--- src/rtl/hdmi_tmds_decoder_pkg.sv ---
// hdmi_pkg: shared definitions for the TMDS channel decoder.
//   TMDS_CTRL_00..11 : 10-bit control tokens, named by the {C1,C0} they carry
//   align_state_t    : word-aligner FSM state
//   tmds_is_ctrl()   : 1 when a 10-bit word is one of the four control tokens
package hdmi_pkg;

    localparam logic [9:0] TMDS_CTRL_00 = 10'h354;
    localparam logic [9:0] TMDS_CTRL_01 = 10'h0AB;
    localparam logic [9:0] TMDS_CTRL_10 = 10'h154;
    localparam logic [9:0] TMDS_CTRL_11 = 10'h2AB;

    typedef enum logic {
        ST_SEARCH = 1'b0,
        ST_LOCKED = 1'b1
    } align_state_t;

    function automatic logic tmds_is_ctrl(input logic [9:0] q);
        logic hit;
        case (q)
            TMDS_CTRL_00, TMDS_CTRL_01, TMDS_CTRL_10, TMDS_CTRL_11: hit = 1'b1;
            default:                                                hit = 1'b0;
        endcase
        return hit;
    endfunction

endpackage

--- src/rtl/hdmi_tmds_decoder_if.sv ---
// Character stream bundle between the channel deserializer and the video-timing stage.
//   raw_valid/raw_word : deserialized 10-bit word, bit 0 earliest on the wire
//   out_valid          : decoded character valid (only while locked)
//   data_out/de_out    : data byte and data-enable (data_out is 0 for control tokens)
//   ctrl_out           : {C1,C0} of the last control token
//   locked/offset      : aligner status and current slip offset (0-9)
// master = upstream/sink side, slave = the decoder.
interface hdmi_tmds_decoder_if;

    logic       raw_valid;
    logic [9:0] raw_word;
    logic       out_valid;
    logic [7:0] data_out;
    logic [1:0] ctrl_out;
    logic       de_out;
    logic       locked;
    logic [3:0] offset;

    modport master (
        output raw_valid, raw_word,
        input  out_valid, data_out, ctrl_out, de_out, locked, offset
    );

    modport slave (
        input  raw_valid, raw_word,
        output out_valid, data_out, ctrl_out, de_out, locked, offset
    );

endinterface

--- src/rtl/hdmi_tmds_decoder_tmds_char_decode.sv ---
// tmds_char_decode: combinational TMDS 10b -> 8b character decode.
//   q       : aligned 10-bit character
//   data    : decoded data byte (meaningful only when is_ctrl = 0)
//   ctrl    : {C1,C0} for a control token, 00 otherwise
//   is_ctrl : q is one of the four control tokens
module tmds_char_decode
    import hdmi_pkg::*;
(
    input  logic [9:0] q,
    output logic [7:0] data,
    output logic [1:0] ctrl,
    output logic       is_ctrl
);

    logic [7:0] qi;

    always_comb begin
        qi      = q[9] ? ~q[7:0] : q[7:0];
        data    = '0;
        data[0] = qi[0];
        for (int i = 1; i < 8; i++) begin
            data[i] = q[8] ? (qi[i] ^ qi[i-1]) : ~(qi[i] ^ qi[i-1]);
        end
    end

    always_comb begin
        case (q)
            TMDS_CTRL_00: ctrl = 2'b00;
            TMDS_CTRL_01: ctrl = 2'b01;
            TMDS_CTRL_10: ctrl = 2'b10;
            TMDS_CTRL_11: ctrl = 2'b11;
            default:      ctrl = 2'b00;
        endcase
        is_ctrl = tmds_is_ctrl(q);
    end

endmodule

--- src/rtl/hdmi_tmds_decoder.sv ---
// hdmi_tmds_decoder: per-channel TMDS word aligner and character decoder.
//   clk : TMDS character clock
//   rst : synchronous active-high reset
//   bus : hdmi_tmds_decoder_if.slave (raw words in, decoded characters and status out)
// Parameters: LOCK_COUNT tokens in a row to lock, SEARCH_WINDOW words per offset
// before slipping, MAX_GAP words without a token before dropping lock.
//
// state     | meaning
// ----------+-------------------------------------------------------------
// ST_SEARCH | hunting for LOCK_COUNT consecutive tokens, slipping offset
// ST_LOCKED | aligned; out_valid enabled, watching the token gap
module hdmi_tmds_decoder
    import hdmi_pkg::*;
#(
    parameter int LOCK_COUNT    = 8,
    parameter int SEARCH_WINDOW = 64,
    parameter int MAX_GAP       = 4096
) (
    input logic               clk,
    input logic               rst,
    hdmi_tmds_decoder_if.slave bus
);

    localparam int RUN_W = $clog2(LOCK_COUNT + 1);
    localparam int WIN_W = $clog2(SEARCH_WINDOW + 1);
    localparam int GAP_W = $clog2(MAX_GAP + 1);
    localparam logic [RUN_W-1:0] RUN_MAX = RUN_W'(LOCK_COUNT);
    localparam logic [WIN_W-1:0] WIN_MAX = WIN_W'(SEARCH_WINDOW);
    localparam logic [GAP_W-1:0] GAP_MAX = GAP_W'(MAX_GAP);

    align_state_t     state_q;
    logic [9:0]       prev_word;
    logic [3:0]       offset_q;
    logic             locked_q;
    logic [RUN_W-1:0] run_q, run_nxt;
    logic [WIN_W-1:0] win_q, win_nxt;
    logic [GAP_W-1:0] gap_q, gap_nxt;

    logic [19:0] cat;
    logic [9:0]  window;
    logic [7:0]  win_data_unused;
    logic [1:0]  win_ctrl_unused;
    logic        win_is_ctrl;

    logic       s1_valid, s2_valid;
    logic [9:0] s1_q;
    logic [7:0] dec_data, data_q;
    logic [1:0] dec_ctrl, ctrl_q;
    logic       dec_is_ctrl, de_q;

    // Earlier word in the low half so offset counts serial bits forward in time.
    assign cat    = {bus.raw_word, prev_word};
    assign window = cat[offset_q +: 10];

    tmds_char_decode u_win_dec (
        .q       (window),
        .data    (win_data_unused),
        .ctrl    (win_ctrl_unused),
        .is_ctrl (win_is_ctrl)
    );

    always_comb begin
        run_nxt = win_is_ctrl ? ((run_q == RUN_MAX) ? run_q : run_q + RUN_W'(1)) : '0;
        win_nxt = (win_q == WIN_MAX) ? win_q : win_q + WIN_W'(1);
        gap_nxt = win_is_ctrl ? '0 : ((gap_q == GAP_MAX) ? gap_q : gap_q + GAP_W'(1));
    end

    always_ff @(posedge clk) begin
        if (rst) begin
            state_q   <= ST_SEARCH;
            prev_word <= '0;
            offset_q  <= '0;
            locked_q  <= 1'b0;
            run_q     <= '0;
            win_q     <= '0;
            gap_q     <= '0;
        end else if (bus.raw_valid) begin
            prev_word <= bus.raw_word;
            case (state_q)
                ST_SEARCH: begin
                    // Lock takes priority over a window expiry on the same word.
                    if (run_nxt == RUN_MAX) begin
                        state_q  <= ST_LOCKED;
                        locked_q <= 1'b1;
                        gap_q    <= '0;
                        run_q    <= '0;
                        win_q    <= '0;
                    end else if (win_nxt == WIN_MAX) begin
                        offset_q <= (offset_q == 4'd9) ? 4'd0 : offset_q + 4'd1;
                        run_q    <= '0;
                        win_q    <= '0;
                    end else begin
                        run_q <= run_nxt;
                        win_q <= win_nxt;
                    end
                end
                ST_LOCKED: begin
                    if (gap_nxt == GAP_MAX) begin
                        state_q  <= ST_SEARCH;
                        locked_q <= 1'b0;
                        gap_q    <= '0;
                        run_q    <= '0;
                        win_q    <= '0;
                    end else begin
                        gap_q <= gap_nxt;
                    end
                end
                default: state_q <= ST_SEARCH;
            endcase
        end
    end

    tmds_char_decode u_s2_dec (
        .q       (s1_q),
        .data    (dec_data),
        .ctrl    (dec_ctrl),
        .is_ctrl (dec_is_ctrl)
    );

    // Bubbles propagate through the valid bits; payload registers hold.
    always_ff @(posedge clk) begin
        if (rst) begin
            s1_valid <= 1'b0;
            s1_q     <= '0;
            s2_valid <= 1'b0;
            data_q   <= '0;
            ctrl_q   <= '0;
            de_q     <= 1'b0;
        end else begin
            s1_valid <= bus.raw_valid;
            if (bus.raw_valid) begin
                s1_q <= window;
            end
            s2_valid <= s1_valid;
            if (s1_valid) begin
                de_q   <= ~dec_is_ctrl;
                data_q <= dec_is_ctrl ? 8'h00 : dec_data;
                if (dec_is_ctrl) begin
                    ctrl_q <= dec_ctrl;
                end
            end
        end
    end

    assign bus.out_valid = s2_valid & locked_q;
    assign bus.data_out  = data_q;
    assign bus.ctrl_out  = ctrl_q;
    assign bus.de_out    = de_q;
    assign bus.locked    = locked_q;
    assign bus.offset    = offset_q;

endmodule

--- src/flat_wrapper.sv ---
// flat-port wrapper written by rule: the top's interface ports become plain ports
module hdmi_tmds_decoder_flat import hdmi_pkg::*;
#(
    parameter int LOCK_COUNT    = 8,
    parameter int SEARCH_WINDOW = 64,
    parameter int MAX_GAP       = 4096
)
  (clk, rst, bus_raw_valid, bus_raw_word, bus_out_valid, bus_data_out, bus_ctrl_out, bus_de_out, bus_locked, bus_offset);
  hdmi_tmds_decoder_if bus_i ();
  input logic clk;
  input logic rst;
  input wire logic [$bits(bus_i.raw_valid)-1:0] bus_raw_valid;
  input wire logic [$bits(bus_i.raw_word)-1:0] bus_raw_word;
  output wire logic [$bits(bus_i.out_valid)-1:0] bus_out_valid;
  output wire logic [$bits(bus_i.data_out)-1:0] bus_data_out;
  output wire logic [$bits(bus_i.ctrl_out)-1:0] bus_ctrl_out;
  output wire logic [$bits(bus_i.de_out)-1:0] bus_de_out;
  output wire logic [$bits(bus_i.locked)-1:0] bus_locked;
  output wire logic [$bits(bus_i.offset)-1:0] bus_offset;
  assign bus_i.raw_valid = bus_raw_valid;
  assign bus_i.raw_word = bus_raw_word;
  assign bus_out_valid = bus_i.out_valid;
  assign bus_data_out = bus_i.data_out;
  assign bus_ctrl_out = bus_i.ctrl_out;
  assign bus_de_out = bus_i.de_out;
  assign bus_locked = bus_i.locked;
  assign bus_offset = bus_i.offset;
  hdmi_tmds_decoder #(.LOCK_COUNT(LOCK_COUNT), .SEARCH_WINDOW(SEARCH_WINDOW), .MAX_GAP(MAX_GAP)) u_core (.clk(clk), .rst(rst), .bus(bus_i));
endmodule
--- config.mk ---
export PLATFORM = ihp-sg13g2
export DESIGN_NAME = hdmi_tmds_decoder_flat
export DESIGN_NICKNAME = d
export VERILOG_FILES = /design/src/rtl/hdmi_tmds_decoder_pkg.sv /design/src/rtl/hdmi_tmds_decoder_if.sv /design/src/rtl/hdmi_tmds_decoder_tmds_char_decode.sv /design/src/rtl/hdmi_tmds_decoder.sv /design/src/flat_wrapper.sv
export SDC_FILE = /design/constraint.sdc
export NUM_CORES = 1
export LEC_CHECK = 0
export BUFFER_PORTS_ARGS = -buffer_cell sg13g2_buf_4
export CORE_ASPECT_RATIO = 1.25
export CORE_UTILIZATION = 23
export DETAILED_ROUTE_END_ITERATION = 8
export MAX_ROUTING_LAYER = Metal4
export PLACE_DENSITY_LB_ADDON = 0.3
export SLEW_MARGIN = 30
export SYNTH_ARGS = -nofsm -noshare
export SYNTH_HDL_FRONTEND = slang
export SYNTH_SLANG_ARGS = --single-unit
export TNS_END_PERCENT = 20
--- constraint.sdc ---
create_clock -name clk -period 2.2 [get_ports clk]
set_input_delay 0.33 -clock clk [delete_from_list [all_inputs] [get_ports clk]]
set_output_delay 0.33 -clock clk [all_outputs]
set_load 0.01 [all_outputs]
==> summary.txt, run 1 <==
share of cells above drive strength 1 - 11.02%
final WL - 15.03 mm
switching part of the total power - 16.28%
max-slew violations - 0
Hold Fails Final Rpt - 0
worst-path maximum fanout - 8
clk sinks - 63
Slew headroom - 85.23%
hold slack - 0.1957 ns
ys flop type - dfrbpq_1
fmax - 0.4758 GHz
failing checks - max-fanout violations
synth warn - 1
Critical Path Start Type - register
Critical Path Start - u_core.bus.offset[1]$_SDFFE_PP0P_
Yosys cell types - 32
Clock Root Buffer - buf_8
internal cell power - 2758 uW
Congestion Overflow GR - 0
crit-path cells - buf_8, buf_8, buf_2, nor2b_1, a221oi_1, buf_1, nor3_2, o21ai_1, and4_1, a22oi_1, buf_2, nand3_1, buf_1, buf_1, o21ai_1, a21o_1
Final period util - 95.54%
clock share of power - 45.9%
Rows - 53
power per cell area - 348.0 nW/um^2
CP required - 2.38 ns
H-tree levels - 4
worst skew pair latency - 0.30 ns
cts bufs inserted - 17
post-route cell area - 9471 sq um
first-pass GRT wire length - 24.53 mm
final std cells w/o fill - 626
Yosys top cell area share - 39.81%
Gate power share - 5.3%
skew final - 0.002470 ns
Vias - 3791
DP HPWL - 11.58 mm
max-fanout violation count - 1
initial antenna violation count - 0
cell taking the most area after synthesis - dfrbpq_1
slowest library cell on the worst path - dfrbpq_2
Avg Cell Area, Syn - 15.47 sq um
area grow syn2layout - 22.16%
Leak - 1.504 uW
pre-CTS setup slack - 0.01790 ns
end of the critical path - u_core.gap_q[2]$_SDFFE_PP0P_
placed cell count - 602
worst-margin pin slew - 0.3704 ns
sequential area share after synthesis - 39.81%
Vias/cell - 6.056
gpl congestion - 0.5816
Final #Nets - 640
core area - 32790 sq um
max_cap viols - 0
Residual DRC - 0
Routed Antenna Nets - 0
die area - 47870 sq um
tapcells inserted - 0
crit-path max cell delay - 0.19 ns
final setup fails - 0
Max IR drop VDD - 10.78 mV
chip width - 199.2 microns
commonest cells in the netlist - 63 x dfrbpq_1, 56 x nand2_1, 34 x a21oi_1
most frequent cell after synthesis - dfrbpq_1
largest net degree at the start of global routing - 17
worst min-delay path class - in2reg
antenna cells - 0
Reg2Reg Depth - 16
Netlist Area Pre-Place - 7753 sq um
Clock Path Buffers - 2
kind of critical path - reg2reg
Die Ht - 240.3 microns
dpl cell area - 8635 sq um
Detailed Routing Iterations Pass 1 - 4
reg2reg end - u_core.gap_q[2]$_SDFFE_PP0P_
Starting Density - 23.64%
Worst path most repeated cell - buf_1
WHS Path Cells - 2
number of global-route vias before repair - 3964
reg2reg setup slack - 0.1 ns
WP data arrival - 2.28 ns
routed len/inst - 24.01 microns
P_sw - 536.5 uW
Flop pwr share - 48.8%
CTS tree - done
IO Pins - 30
Iter 0 DRT Violations - 150
#FFs+latches synth - 63
Clock transition at path regs - 0.03 ns
Gate Count Post-Synth - 501
Worst Slack Setup Final - 0.09821 ns
Area contributors post-synth - dfrbpq_1 40%, mux4_1 6.4%, mux2_1 5.9%, nand2_1 5.2%, a21oi_1 4.0%
status - complete, but fails checks
IO Port Bufs - 29
reg-to-reg critical path startpoint - u_core.bus.offset[1]$_SDFFE_PP0P_
crit path capture type - register
GRT Total Usage - 6.074%
Period minus WS final - 2.102 ns
==> per-layer routing <==
metal | track usage [%] | vias up | wire length (microns) | share of wire, %
Metal5 | - | - | 0 | 0
Metal3 | 6.826 | 57 | 6505 | 43
Metal1 | - | 2013 | - | -
Metal2 | 11.15 | 1721 | 8130 | 54
Metal4 | 0.05454 | 0 | 396 | 2.6
==> power by group through the flow <==
stage / registers [uW] / clock network (uW) / logic [uW]
global placement: 1620 / 0 / 172
detailed placement: 1620 / 0 / 174
floorplan: 1620 / 0 / 114
CTS: 1610 / 1550 / 175
global route: 1610 / 1600 / 197
finish: 1610 / 1510 / 175
==> critical path: cells and delay by family, from the launching register on <==
| kind | cells | cell delay, ns |
|---|---|---|
| AND/OR/NAND/NOR | 4 | 0.48 |
| AO/OA/AOI/OAI | 5 | 0.57 |
| flip-flops | 1 | 0.19 |
| buffers and inverters | 7 | 0.72 |
==> state kept, by name, indices dropped and copies added, names as in the netlist <==
signal / cells
u_core.s1_q: 10
u_core.bus.offset: 4
u_core.run_q: 4
u_core.prev_word: 10
u_core.s1_valid: 1
u_core.bus.de_out: 1
u_core.bus.locked: 1
u_core.s2_valid: 1
u_core.bus.ctrl_out: 2
u_core.state_q: 1
u_core.gap_q: 13
u_core.bus.data_out: 8
u_core.win_q: 7
==> per-stage QoR <==
step / total power, uW / TNS (ns) / utilization (%)
5_1_grt: 3409 / -0.009551 / 28.88
2_1_floorplan: 1731 / 0 / -
6_report: 3296 / 0 / 28.88
3_3_place_gp: 1793 / 0 / 26.33
3_5_place_dp: 1797 / 0 / 26.33
4_1_cts: 3332 / 0 / 28.63
==> cells by family (layout without fill, tap and decap cells) <==
kind of cell / Yosys count / after routing / synth area share [%]
AND/OR/NAND/NOR: 216 / 216 / 24.79
AO/OA/AOI/OAI: 97 / 97 / 12.58
buffers and inverters: 70 / 133 / 7.490
flip-flops: 63 / 63 / 39.81
multiplexers: 38 / 38 / 12.24
XOR/XNOR: 16 / 16 / 2.996
other: 1 / 63 / 0.09362
==> cell type report <==
class / instances / area [sq um]
repair buffers: 87 / 927.2
clock buffers: 17 / 749.3
multi-input cells: 367 / 4086
tie cells: 63 / 457.2
flip-flops and latches: 63 / 3092
inverters: 28 / 154.2
clock inverters: 1 / 5.443
fillers: 2222 / 23320
==> placed cells by master, fill, tap and decap left out, types with 13 or more instances in the layout <==
cell type	count
buf_1	41
inv_1	28
nand3_1	17
a22oi_1	17
buf_4	31
dfrbpq_1	60
and2_1	14
mux2_1	25
nor2b_1	13
a21oi_1	34
o21ai_1	30
nor2_1	33
nor4_1	15
tiehi	63
buf_16	16
nand2_1	56
mux4_1	13
nor3_1	23
==> how the worst min path moves through the flow <==
stage	startpoint	to
6_report	rst	u_core.gap_q[6]$_SDFFE_PP0P_
5_1_grt	rst	u_core.gap_q[0]$_SDFFE_PP0P_
3_5_place_dp	u_core.gap_q[12]$_SDFFE_PP0P_	u_core.gap_q[12]$_SDFFE_PP0P_
3_3_place_gp	u_core.gap_q[12]$_SDFFE_PP0P_	u_core.gap_q[12]$_SDFFE_PP0P_
2_1_floorplan	u_core.gap_q[12]$_SDFFE_PP0P_	u_core.gap_q[12]$_SDFFE_PP0P_
4_1_cts	rst	u_core.gap_q[0]$_SDFFE_PP0P_
==> timing repair <==
| item | 4_1_cts | 5_1_grt |
|---|---|---|
| setup buffers | 0 | 6 |
| hold buffers | 0 | 0 |
| gates resized for setup | 0 | 13 |
| setup endpoints to repair | 0 | 27 |
No activity file was read; power rests on OpenSTA's default activity.
==> run 2, diff against run 1 <==
--- a/config.mk
+++ b/config.mk
@@ -6,11 +6,12 @@
 export NUM_CORES = 1
 export LEC_CHECK = 0
 export BUFFER_PORTS_ARGS = -buffer_cell sg13g2_buf_4
+export CAP_MARGIN = 10
 export CORE_ASPECT_RATIO = 1.25
-export CORE_UTILIZATION = 23
+export CORE_UTILIZATION = 60
 export DETAILED_ROUTE_END_ITERATION = 8
 export MAX_ROUTING_LAYER = Metal4
-export PLACE_DENSITY_LB_ADDON = 0.3
+export PLACE_DENSITY = 0.81
 export SLEW_MARGIN = 30
 export SYNTH_ARGS = -nofsm -noshare
 export SYNTH_HDL_FRONTEND = slang
==> run 2 against run 1 <==
- the flow still finishes with violations (max-fanout violations)
- sequential power barely moved
- wire length fell by 8.7%
- final area fell by 4.2%
- fmax fell by 0.31%
- non-clock buffer count fell by 3
- sequential cell count did not move
- critical endpoint is now u_core.gap_q[1]$_SDFFE_PP0P_
- largest power group unchanged
- highest routed layer unchanged
==> summary.txt, run 2 (synthesized netlist as in run 1, its figures left out) <==
share of cells above drive strength 1 - 10.43% (-0.59 points)
max_cap viols - 0 (unchanged)
skew final - 0.008004 ns (+0.005534 ns)
first-pass GRT wire length - 22.97 mm (-6.4%)
cts bufs inserted - 17 (unchanged)
register area - 3090 sq um (about the same)
fmax - 0.4743 GHz (-0.31%)
Iter 0 DRT Violations - 242 (+61%)
Leak - 0.2760 uW (-82%)
gpl congestion - 0.5592 (-3.9%)
Residual DRC - 0 (unchanged)
fill count - 577 (-74%)
multi-input gate area in the final layout - 4086 sq um (unchanged)
initial antenna violation count - 0 (unchanged)
max reg flops - 13 (unchanged)
tapcells inserted - 0 (unchanged)
Critical Path Start Type - register
chip width - 136.7 microns (-31%)
clk sinks - 63 (unchanged)
Clock transition at path regs - 0.03 ns (about the same)
Final Core Density - 71.84% (+43 points)
core area - 12630 sq um (-61%)
Tot Pwr - 2652 uW (-20%)
pre-CTS setup slack - 0.04153 ns (+0.02364 ns)
H-tree levels - 4 (unchanged)
Period minus WS final - 2.108 ns (+0.006536 ns)
max-fanout violation count - 1 (unchanged)
Final period util - 95.83% (+0.30 points)
Congestion Overflow GR - 0 (unchanged)
crit path capture type - register
WL Metal2 - 7.483 mm (-8.0%)
Clock Root Buffer - buf_4
area grow syn2layout - 17.06%
final WL - 13.72 mm (-8.7%)
Detailed Routing Iterations Pass 1 - 5 (+1)
Vias - 3906 (+3.0%)
largest net degree at the start of global routing - 17 (unchanged)
Die Ht - 162.1 microns (-33%)
Crit path buffers/inverters - 3 (-4)
Metal3 routed WL - 5.354 mm (-18%)
Vias/cell - 6.270 (+3.5%)
slowest library cell on the worst path - mux4_1
IO Port Bufs - 29 (unchanged)
routed len/inst - 22.02 microns (-8.3%)
antenna cells - 0 (unchanged)
die area - 22150 sq um (-54%)
power per cell area - 292.2 nW/um^2 (-16%)
status - complete, but fails checks
Slew headroom - 85.46% (+0.23 points)
Clock Path Buffers - 2 (unchanged)
DP HPWL - 10.80 mm (-6.8%)
RSZ-0062 raised after global routing - yes
Rows - 33 (-38%)
crit-path max cell delay - 0.25 ns (+0.06 ns)
CP required - 2.41 ns (+0.03 ns)
WP data arrival - 2.32 ns (+0.04 ns)
Starting Density - 61.37% (+38 points)
worst-margin pin slew - 0.3646 ns (-0.005785 ns)
max-slew violations - 0 (unchanged)
Worst Slack Setup Final - 0.09167 ns (-0.006536 ns)
Metal4 WL post-DR - 881 microns (+120%)
number of global-route vias before repair - 3844 (-3.0%)
GRT Total Usage - 12.38% (+6.3 points)
kind of critical path - reg2reg
Max IR drop VDD - 2.964 mV (-73%)
CTS tree - done
failing checks - max-fanout violations
Regs by FF count - u_core.gap_q (13), u_core.prev_word (10), u_core.s1_q (10)
worst skew pair latency - 0.33 ns (+0.03 ns)
Top delay family on crit path - multiplexers
placed cell count - 603 (+0.17%)
Hold Fails Final Rpt - 0 (unchanged)
IO Pins - 30 (unchanged)
most frequent cells in the layout - 63 x tiehi, 61 x dfrbpq_1, 56 x nand2_1
# hold bufs at CTS - 0 (unchanged)
Routed Antenna Nets - 0 (unchanged)
most common cell after layout, fill and taps aside - tiehi
Final #Nets - 637 (-0.47%)
worst min-delay path class - in2reg
Largest Register - u_core.gap_q
worst-path maximum fanout - 8 (unchanged)
final std cells w/o fill - 623 (-0.48%)
final setup fails - 0 (unchanged)
crit-path cells - buf_4, mux2_1, mux4_1, or2_1, o21ai_1, and4_1, a22oi_1, o21ai_1, buf_1, buf_1, a21oi_1, mux2_1
[run 2: layout make-up]
type                            instances  area share [%]
Tie cell                               63           5.038
Clock buffer                           17           4.318
Sequential cell                        63           34.05
Multi-Input combinational cell        367           45.02
Clock inverter                          1         0.05998
Timing Repair Buffer                   84           9.816
Inverter                               28           1.699
[run 2: repair_timing]
action                     in CTS  in global routing
setup buffers                   0                  2
setup endpoints to repair       1                 29
pin swaps                       0                  3
resized for setup               1                 15
[run 2: final timing paths]
check                           cells after the start                       endpoint                         startpoint  slack (ns)
worst max-delay path                               12   u_core.gap_q[1]$_SDFFE_PP0P_  u_core.bus.offset[3]$_SDFFE_PP0P_        0.09
worst min-delay path                                2    u_core.state_q$_SDFFE_PP0P_                                rst        0.16
worst max register to register                     12   u_core.gap_q[1]$_SDFFE_PP0P_  u_core.bus.offset[3]$_SDFFE_PP0P_        0.09
worst min register to register                      1  u_core.gap_q[12]$_SDFFE_PP0P_      u_core.gap_q[12]$_SDFFE_PP0P_        0.28
[run 2: metrics by stage]
| step | area, sq um | setup TNS, ns | hold slack, ns |
|---|---|---|---|
| after floorplan | 8203 | 0 | 0.2544 |
| after global placement | 8622 | 0 | 0.2695 |
| after detailed placement | 8622 | 0 | 0.2700 |
| after CTS | 9021 | 0 | 0.1477 |
| after global routing | 9076 | -0.01780 | 0.1409 |
| final | 9076 | 0 | 0.1556 |
[run 2: power breakdown]
group | switching (uW) | total [uW] | internal, uW
logic | 93.1 | 173 | 79.8
registers | 19.4 | 1610 | 1590
clock network | 323 | 871 | 548
[run 2: per-layer routing]
layer / vias to the layer above / part of all wire (%) / track usage (%)
Metal3: 139 / 39 / 12.49
Metal4: 0 / 6.4 / 0.6163
Metal5: - / 0 / -
Metal2: 1766 / 55 / 23.99
Metal1: 2001 / - / -
==> run 3, diff against run 2 <==
--- a/config.mk
+++ b/config.mk
@@ -6,7 +6,7 @@
 export NUM_CORES = 1
 export LEC_CHECK = 0
 export BUFFER_PORTS_ARGS = -buffer_cell sg13g2_buf_4
-export CAP_MARGIN = 10
+export CAP_MARGIN = 25
 export CORE_ASPECT_RATIO = 1.25
 export CORE_UTILIZATION = 60
 export DETAILED_ROUTE_END_ITERATION = 8
==> constraint.sdc (replaced) <==
create_clock -name clk -period 2 [get_ports clk]
set_input_delay 0.3 -clock clk [delete_from_list [all_inputs] [get_ports clk]]
set_output_delay 0.3 -clock clk [all_outputs]
set_load 0.01 [all_outputs]
==> run 3 against run 2 <==
- the run ends with max-fanout violations, negative setup slack unresolved
- sequential power grew 9.9%
- register-to-register slack lost 0.17 ns
- wire length grew 8.5%
- clock skew shrank 0.0031 ns
- cell count grew 4.8%
- global-route usage grew 0.70 points
- utilization grew 2.7 points
- sequential share of layout area shrank 1.2 points
- via count grew 4.6%
- hold slack lost 0.042 ns
- combinational power grew 17%
- sequential cell count is the same
==> summary.txt, run 3 (synthesized netlist as in run 1, its figures left out) <==
fmax - 0.4822 GHz (+1.7%)
chip width - 136.7 microns (unchanged)
Routed Antenna Nets - 0 (unchanged)
reg-to-reg critical path startpoint - u_core.bus.offset[1]$_SDFFE_PP0P_
tapcells inserted - 0 (unchanged)
status - complete, but fails checks
Max IR drop VDD - 3.464 mV (+17%)
number of global-route vias before repair - 3928 (+2.2%)
cts bufs inserted - 17 (unchanged)
max_cap viols - 0 (unchanged)
CTS tree - done
H-tree levels - 4 (unchanged)
largest net degree at the start of global routing - 17 (unchanged)
core area - 12630 sq um (unchanged)
IO Port Bufs - 29 (unchanged)
Final #Nets - 667 (+4.7%)
gpl congestion - 0.5558 (-0.61%)
skew final - 0.004873 ns (-0.003131 ns)
most frequent cells in the layout - 63 x buf_1, 63 x tiehi, 60 x dfrbpq_1
CP required - 2.21 ns (-0.20 ns)
reg2reg setup slack - -0.07 ns (-0.17 ns)
GRT busiest layer - Metal2
initial antenna violation count - 0 (unchanged)
Starting Density - 61.37% (unchanged)
clk sinks - 63 (unchanged)
max reg flops - 13 (unchanged)
crit path capture type - register
Rows - 33 (unchanged)
die area - 22150 sq um (unchanged)
failing checks - max-fanout violations, negative setup slack
max-fanout violation count - 1 (unchanged)
Leak - 0.2560 uW (-7.2%)
Critical Path Start - u_core.bus.offset[1]$_SDFFE_PP0P_
max-slew violations - 0 (unchanged)
Metal4 Track Usage GR - 0.4519% (-0.16 points)
first-pass GRT wire length - 24.17 mm (+5.2%)
final WL - 14.89 mm (+8.5%)
Final period util - 103.7% (+7.9 points)
Period minus WS final - 2.074 ns (-0.03438 ns)
Detailed Routing Iterations Pass 1 - 4 (-1)
Slew headroom - 84.12% (-1.3 points)
Hold Fails Final Rpt - 0 (unchanged)
worst-path maximum fanout - 8 (unchanged)
end of the critical path - u_core.win_q[4]$_SDFFE_PP0P_
Vias/cell - 6.259 (-0.17%)
Iter 0 DRT Violations - 274 (+13%)
area grow syn2layout - 21.46%
kind of critical path - reg2reg
Vias - 4087 (+4.6%)
IO Pins - 30 (unchanged)
# hold bufs at CTS - 0 (unchanged)
WP data arrival - 2.29 ns (-0.03 ns)
share of cells above drive strength 1 - 12.10% (+1.7 points)
Clock Path Buffers - 2 (unchanged)
GRT Total Usage - 13.07% (+0.70 points)
Residual DRC - 0 (unchanged)
routed len/inst - 22.80 microns (+3.5%)
RSZ-0062 raised after global routing - yes
worst skew pair latency - 0.33 ns (about the same)
Congestion Overflow GR - 0 (unchanged)
Worst Slack Setup Final - -0.07394 ns (-0.1656 ns)
worst min-delay path class - in2reg
Metal2 usage - 26.21% (+2.2 points)
power per cell area - 311.5 nW/um^2 (+6.6%)
DP HPWL - 11.41 mm (+5.7%)
TNS Setup - -0.5376 ns (-0.5376 ns)
Tot Pwr - 2933 uW (+11%)
final setup fails - 16 (+16)
worst-margin pin slew - 0.3982 ns (+0.03351 ns)
Clock Root Buffer - buf_4
reg2reg end - u_core.win_q[4]$_SDFFE_PP0P_
Clock transition at path regs - 0.03 ns (about the same)
Largest Register - u_core.gap_q
Die Ht - 162.1 microns (unchanged)
Reg2Reg Depth - 13 (+1)
Metal3 Usage GRT - 12.65% (+0.16 points)
Critical Path Start Type - register
Regs by FF count - u_core.gap_q (13), u_core.prev_word (10), u_core.s1_q (10)
antenna cells - 0 (unchanged)
-- run 3: changes by cell type in the layout (fill, tap and decap cells not counted), sizes merged --
| cell | before | now |
|---|---|---|
| buf | 101 | 131 |
-- run 3: power by group --
| group | internal (uW) | total [uW] | switching (uW) |
|---|---|---|---|
| combinational | 94.0 | 203 | 109 |
| sequential | 1750 | 1770 | 22.2 |
| clock | 603 | 960 | 357 |
-- run 3: how the worst min path moves through the flow --
stage,startpoint,end,depth (start not counted)
after floorplan,u_core.gap_q[12]$_SDFFE_PP0P_,u_core.gap_q[12]$_SDFFE_PP0P_,1
after global placement,u_core.gap_q[12]$_SDFFE_PP0P_,u_core.gap_q[12]$_SDFFE_PP0P_,1
after detailed placement,u_core.gap_q[12]$_SDFFE_PP0P_,u_core.gap_q[12]$_SDFFE_PP0P_,1
after CTS,rst,u_core.state_q$_SDFFE_PP0P_,2
after global routing,rst,u_core.state_q$_SDFFE_PP0P_,2
final,rst,u_core.state_q$_SDFFE_PP0P_,2
-- run 3: area by class of cell --
cell class                      count  area, sq um
Multi-Input combinational cell    367         4128
Fill cell                         581         3217
Sequential cell                    63         3092
Timing Repair Buffer              114         1190
Tie cell                           63        457.2
Clock buffer                       17        391.9
Inverter                           28        152.4
Clock inverter                      1        5.443
-- run 3: metrics by stage --
stage / area [sq um] / instances / util (%) / hold WS [ns] / setup WS [ns]
2_1_floorplan: 8203 / 563 / - / 0.2544 / 0.04884
3_3_place_gp: 8794 / 622 / 69.61 / 0.2671 / -0.06871
3_5_place_dp: 8794 / 622 / 69.61 / 0.2683 / -0.1036
4_1_cts: 9270 / 644 / 73.37 / 0.1040 / 0.005620
5_1_grt: 9417 / 653 / 74.54 / 0.09113 / -0.1695
6_report: 9417 / 653 / 74.54 / 0.1141 / -0.07394
-- run 3: critical path, cell delays in order, from the launching register on --
cell	delay [ns]
dfrbpq_2	0.25
buf_8	0.11
mux4_1	0.25
nor3_2	0.08
or3_1	0.13
and4_1	0.18
and4_1	0.16
a22oi_1	0.09
buf_8	0.11
buf_1	0.07
o21ai_1	0.15
buf_4	0.17
nor4_1	0.06
or3_1	0.14
-- run 3: routing by layer --
layer	wire (microns)	up-vias
Metal1	-	2062
Metal2	8268	1835
Metal3	5561	190
Metal4	1058	0
Metal5	0	-
-- run 3: timing repair --
item	4_1_cts	5_1_grt
setup buffers	4	9
resized for setup	11	13
pin swaps	5	9
cloned	0	0
setup endpoints to repair	27	29
